===== src/rtl/port_timer_pkg.sv =====
// Shared types and constants for the port-mapped timer: FSM states,
// register addresses, and bit positions of CTRL, CMD and STATUS.
package port_timer_pkg;

  typedef enum logic [1:0] {
    ST_IDLE = 2'd0,
    ST_RUN  = 2'd1,
    ST_DONE = 2'd2
  } state_t;

  localparam logic [1:0] ADDR_PERIOD = 2'd0;
  localparam logic [1:0] ADDR_CTRL   = 2'd1;
  localparam logic [1:0] ADDR_PRESC  = 2'd2;
  localparam logic [1:0] ADDR_CMD    = 2'd3;

  localparam int CTRL_START      = 0;
  localparam int CTRL_AUTORELOAD = 1;
  localparam int CTRL_IRQ_EN     = 2;

  localparam int CMD_CLEAR = 0;
  localparam int CMD_STOP  = 1;

  localparam int STAT_RUNNING  = 0;
  localparam int STAT_PENDING  = 1;
  localparam int STAT_OVERFLOW = 2;

endpackage


===== src/rtl/timer_prescaler.sv =====
// Prescale divider: emits one tick every (limit+1) enabled cycles.
// limit is compared live, so changing it alters spacing immediately.
module timer_prescaler #(
  parameter int PW = 8
) (
  input  logic          clk,
  input  logic          reset,
  input  logic          en,
  input  logic          clr,
  input  logic [PW-1:0] limit,
  output logic          tick
);

  logic [PW-1:0] presc_cnt;

  assign tick = en && (presc_cnt == limit);

  always_ff @(posedge clk or negedge reset) begin
    if (!reset) begin
      presc_cnt <= '0;
    end else if (clr) begin
      presc_cnt <= '0;
    end else if (en) begin
      presc_cnt <= tick ? '0 : presc_cnt + PW'(1);
    end
  end

endmodule


===== src/rtl/port_timer_irq.sv =====
// Port-mapped programmable down-counting timer with interrupt request,
// written via the CPU port-write path and acknowledged by irq_ack.
//
//   state   | meaning
//   --------+------------------------------------------
//   IDLE    | stopped, count holds
//   RUN     | counting on prescaler ticks
//   DONE    | expired without autoreload, count = 0
module port_timer_irq
  import port_timer_pkg::*;
#(
  parameter int W  = 8,
  parameter int PW = 8
) (
  input  logic         clk,
  input  logic         reset,
  input  logic         wr_en,
  input  logic [1:0]   wr_addr,
  input  logic [W-1:0] wr_data,
  input  logic         irq_ack,
  output logic [W-1:0] count,
  output logic [7:0]   status,
  output logic         irq
);

  state_t        state, state_nxt;
  logic [W-1:0]  period, count_nxt;
  logic [PW-1:0] presc;
  logic          irq_en, autoreload, pending, overflow;
  logic          wr_ctrl, wr_cmd, start, stop, clear, tick, expire, running;

  assign wr_ctrl = wr_en && (wr_addr == ADDR_CTRL);
  assign wr_cmd  = wr_en && (wr_addr == ADDR_CMD);
  assign start   = wr_ctrl && wr_data[CTRL_START];
  assign stop    = wr_cmd && wr_data[CMD_STOP];
  assign clear   = irq_ack || (wr_cmd && wr_data[CMD_CLEAR]);
  assign running = (state == ST_RUN);

  // A stop edge must freeze the prescaler as well as the count.
  timer_prescaler #(.PW(PW)) u_prescaler (
    .clk   (clk),
    .reset (reset),
    .en    (running && !stop),
    .clr   (start),
    .limit (presc),
    .tick  (tick)
  );

  always_comb begin
    state_nxt = state;
    count_nxt = count;
    expire    = 1'b0;
    if (start) begin
      state_nxt = ST_RUN;
      count_nxt = period;
    end else if (running) begin
      if (stop) begin
        state_nxt = ST_IDLE;
      end else if (tick) begin
        if (count == '0) begin
          expire = 1'b1;
          if (autoreload) count_nxt = period;
          else            state_nxt = ST_DONE;
        end else begin
          count_nxt = count - W'(1);
        end
      end
    end
  end

  always_ff @(posedge clk or negedge reset) begin
    if (!reset) begin
      state <= ST_IDLE;
      count <= '0;
    end else begin
      state <= state_nxt;
      count <= count_nxt;
    end
  end

  always_ff @(posedge clk or negedge reset) begin
    if (!reset) begin
      period     <= '0;
      presc      <= '0;
      irq_en     <= 1'b0;
      autoreload <= 1'b0;
    end else if (wr_en) begin
      case (wr_addr)
        ADDR_PERIOD: period <= wr_data;
        ADDR_PRESC:  presc  <= PW'(wr_data);
        ADDR_CTRL: begin
          irq_en     <= wr_data[CTRL_IRQ_EN];
          autoreload <= wr_data[CTRL_AUTORELOAD];
        end
        default: ;
      endcase
    end
  end

  // Expiry beats a same-cycle clear; overflow only records a missed service.
  always_ff @(posedge clk or negedge reset) begin
    if (!reset) begin
      pending  <= 1'b0;
      overflow <= 1'b0;
    end else if (expire) begin
      pending  <= 1'b1;
      overflow <= clear ? 1'b0 : (overflow || pending);
    end else if (clear) begin
      pending  <= 1'b0;
      overflow <= 1'b0;
    end
  end

  always_comb begin
    status                = '0;
    status[STAT_RUNNING]  = running;
    status[STAT_PENDING]  = pending;
    status[STAT_OVERFLOW] = overflow;
  end

  assign irq = pending && irq_en;

endmodule


===== config.mk =====
export PLATFORM = ihp-sg13g2
export DESIGN_NAME = port_timer_irq
export DESIGN_NICKNAME = d
export VERILOG_FILES = /design/src/rtl/port_timer_pkg.sv /design/src/rtl/timer_prescaler.sv /design/src/rtl/port_timer_irq.sv
export SDC_FILE = /design/constraint.sdc
export NUM_CORES = 1
export LEC_CHECK = 0
export BUFFER_PORTS_ARGS = -buffer_cell sg13g2_buf_4
export CAP_MARGIN = 10
export CORE_UTILIZATION = 55
export DETAILED_ROUTE_END_ITERATION = 10
export GPL_TIMING_DRIVEN = 0
export PLACE_DENSITY = 0.9
export SLEW_MARGIN = 25
export SYNTH_ARGS = -nofsm -noshare
export SYNTH_HDL_FRONTEND = slang
export SYNTH_HIERARCHICAL = 1
export SYNTH_SLANG_ARGS = --single-unit

===== constraint.sdc =====
create_clock -name clk -period 2.84 [get_ports clk]
set_input_delay 0 -clock clk [delete_from_list [all_inputs] [get_ports clk]]
set_output_delay 0 -clock clk [all_outputs]
set_load 0.005 [all_outputs]

==> results.md <==
- Final net count: 280
- LEAKAGE: 0.1574 uW
- Reg2Reg Depth: 11
- Clock Skews: 0.006927 ns
- CTS tree: done
- Mapped cell area: 3678 sq um
- DRT iter0 DRCs: 114
- CP required: a little under 3 ns
- Tmin final: about 2.0 ns
- Max clock buf depth: 2
- Dpl cell area: 4157 sq um
- Gr usage total: 7.040%
- Pwr Density: 313.0 nW/um^2
- Ys flop type: dfrbpq_1
- Placer Congestion: 0.5194
- Largest net degree at the start of global routing: 9
- Highest clock rate: between 400 and 500 MHz
- Mapped Cells: roughly 210
- Wl on Metal2: 3264 um
- Hold Path End: overflow$_DFFE_PN0P_
- DIE AREA: 13640 sq um
- Run status: completed
- Reg2reg end: overflow$_DFFE_PN0P_
- Metal3 wire len: 3030 um
- Htree depth: 3
- #FFs+latches synth: 38
- MaxCap Viol Count: 0
- Startpoint types: flop
- Routed wl Metal4: 257 um
- Slew margin rel.: 86.71%
- Detail Placement HPWL: roughly 5000 um
- Hold crit path type: in2reg
- YS warnings: 4
- Vias: roughly 1600
- Register clock-pin slew on the reported worst setup and hold paths: 0.04 ns
- CTS Hold Buffers Added: 9
- Drt pass-1 iters: 4
- Post-synth cell types: 33
- Non-filler cells, final: 266
- Routed WL: about 6600 um
- Crit path DAT: around 2.1 ns
- Setup crit end kind: flop
- Final Cell Area: 4445 sq um
- Top Metal Used: Metal4
- # port buffers: 25
- Global route overflow: 0
- CTS buffer count: 9
- Crit Path Max Fanout: 8
- Final WS setup: 0.8277 ns
- VDD IR-drop max: between 1.5 and 2 mV
- Clock tree sinks: 38
- Global-route wire length before repair: 10550 um
- Synthesized area per cell: between 15 and 20 sq um
- DR DRC count: 0
- Tap Cells: 0
- Placed instance count: 246
- Number of global-route vias before repair: 1665
- Clock latency on the worst-skew pair: 0.23 ns
- Fin Setup TNS: 0 ns
- R2r setup slk: 0.83 ns
- Setup CP Type: reg2reg
- Root buffer cell: buf_4
- I/O pin cnt: 31
- Final antenna-violating net count: 0
- Critical R2R Launch: u_prescaler/presc_cnt[3]$_DFFE_PN0P_
- Vias/cell: 6.124
- Max Slew Vio Count: 0
- RSZ-0062 raised after global routing: no
- Diode count: 0
- CTS resizes: 0
- WL per Instance: between 20 and 25 um
- Chip Width: 116.8 um
- Die height: ~120 um
- Max-fanout violation count: 0
- Final critical-path share of the clock period: 70.85%
- Hold Fails Final Rpt: 0
- Area growth syn-to-layout: 20.87%
- Measured slew at the worst slew-check pin: around 0.33 ns
- Hold Path Depth: 3
- # rows: 21
- Initial Util: a little under three fifths
- Min-delay src: wr_addr[1]
- Final setup violation count: 0
- Share of layout cells above drive strength 1: 19.17%
- Critical path launch point: u_prescaler/presc_cnt[3]$_DFFE_PN0P_
- Post-CTS setup buffers: 0
- Dpl ws: 0.8790 ns
- Initial antenna violation count: 0
- Core area: 6439 sq um
- Register area share after synthesis: roughly half
sequential cells by signal, summed over array words and instances, names as in the netlist:
name	cells
autoreload	1
count	8
irq_en	1
overflow	1
pending	1
period	8
presc	8
state	2
u_prescaler/presc_cnt	8
per-stage QoR:
| step | power [uW] | hold WS (ns) | util [%] |
|---|---|---|---|
| after floorplan | 1050 | 0.09557 | - |
| after global placement | 1132 | 0.1694 | 63.20 |
| after detailed placement | 1151 | 0.1819 | 64.55 |
| after CTS | 1396 | 0.03046 | 69.03 |
| after global routing | 1448 | 0.03072 | 69.03 |
| final | 1391 | 0.03352 | 69.03 |
report_power, final:
group          total [uW]  internal, uW  switching (uW)
Clock                 239           118             121
Sequential            920           850            69.8
Combinational         232           132             101
Total                1390          1100             291
synthesized netlist by cell type, drive strengths merged, types with 6 or more instances:
library cell   n  share of area [%]
xor2          12                4.7
inv           16                2.4
a21oi          8                2.0
mux2          14                6.9
nor2           7                1.4
nor4           7                3.3
nor3          12                4.3
o21ai         16                3.9
dfrbpq        38                 51
nand2         15                3.1
and2           6                1.5
buf           15                3.9
how the worst max path moves through the flow:
stage,slack [ns],end,depth (start not counted)
after global placement,1.24,overflow$_DFFE_PN0P_,9
after global routing,0.67,overflow$_DFFE_PN0P_,11
after floorplan,1.45,count[7]$_DFFE_PN0P_,9
after detailed placement,0.88,overflow$_DFFE_PN0P_,11
final,0.83,overflow$_DFFE_PN0P_,11
after CTS,0.86,overflow$_DFFE_PN0P_,11
kinds of logic (layout without fill, tap and decap cells):
family	Yosys count	in the layout	synth area share, %
AO/OA/AOI/OAI	32	32	8.531
XOR/XNOR	17	17	6.710
buffers and inverters	31	88	6.315
flip-flops	38	38	50.62
multiplexers	14	14	6.907
other	1	5	0.1973
AND/OR/NAND/NOR	72	72	20.72
area by class of cell:
| cell class | count | area (sq um) |
|---|---|---|
| fill | 284 | 1994 |
| sequential | 38 | 1862 |
| multi-input combinational | 135 | 1577 |
| timing repair buffer | 46 | 596.9 |
| buffer | 15 | 143.3 |
| clock buffer | 9 | 130.6 |
| inverter | 16 | 88.91 |
| tie | 5 | 36.29 |
| clock inverter | 2 | 10.89 |
layout by cell type (no fill, tap or decap), types with 5 or more instances in the layout:
| cell | netlist | routed |
|---|---|---|
| inv_1 | 15 | 17 |
| mux2_1 | 14 | 14 |
| nor2_1 | 7 | 7 |
| xnor2_1 | 5 | 5 |
| tielo | 1 | 5 |
| nor3_1 | 5 | 5 |
| nand3_1 | 5 | 5 |
| dlygate4sd3_1 | 0 | 9 |
| and2_1 | 6 | 6 |
| nand2_1 | 14 | 14 |
| nor3_2 | 7 | 7 |
| buf_4 | 0 | 34 |
| o21ai_1 | 16 | 16 |
| dfrbpq_1 | 38 | 38 |
| buf_1 | 12 | 24 |
| xor2_1 | 12 | 12 |
| a21oi_1 | 8 | 8 |
| nand4_1 | 5 | 5 |
per-layer routing:
metal	track usage, %	vias up
Metal1	-	843
Metal2	18.14	734
Metal3	10.96	52
Metal4	0	0
Metal5	0	-
critical path, cell delays in order (launching register included):
cell and delay [ns]:
dfrbpq_1 0.22, xor2_1 0.12, nor4_2 0.20, and3_1 0.18, buf_8 0.08, buf_1 0.21, nand3_1 0.12, buf_1 0.11
buf_1 0.15, nor4_1 0.30, a21oi_1 0.14, nor2b_1 0.06
No activity file was read; power rests on OpenSTA's default activity.
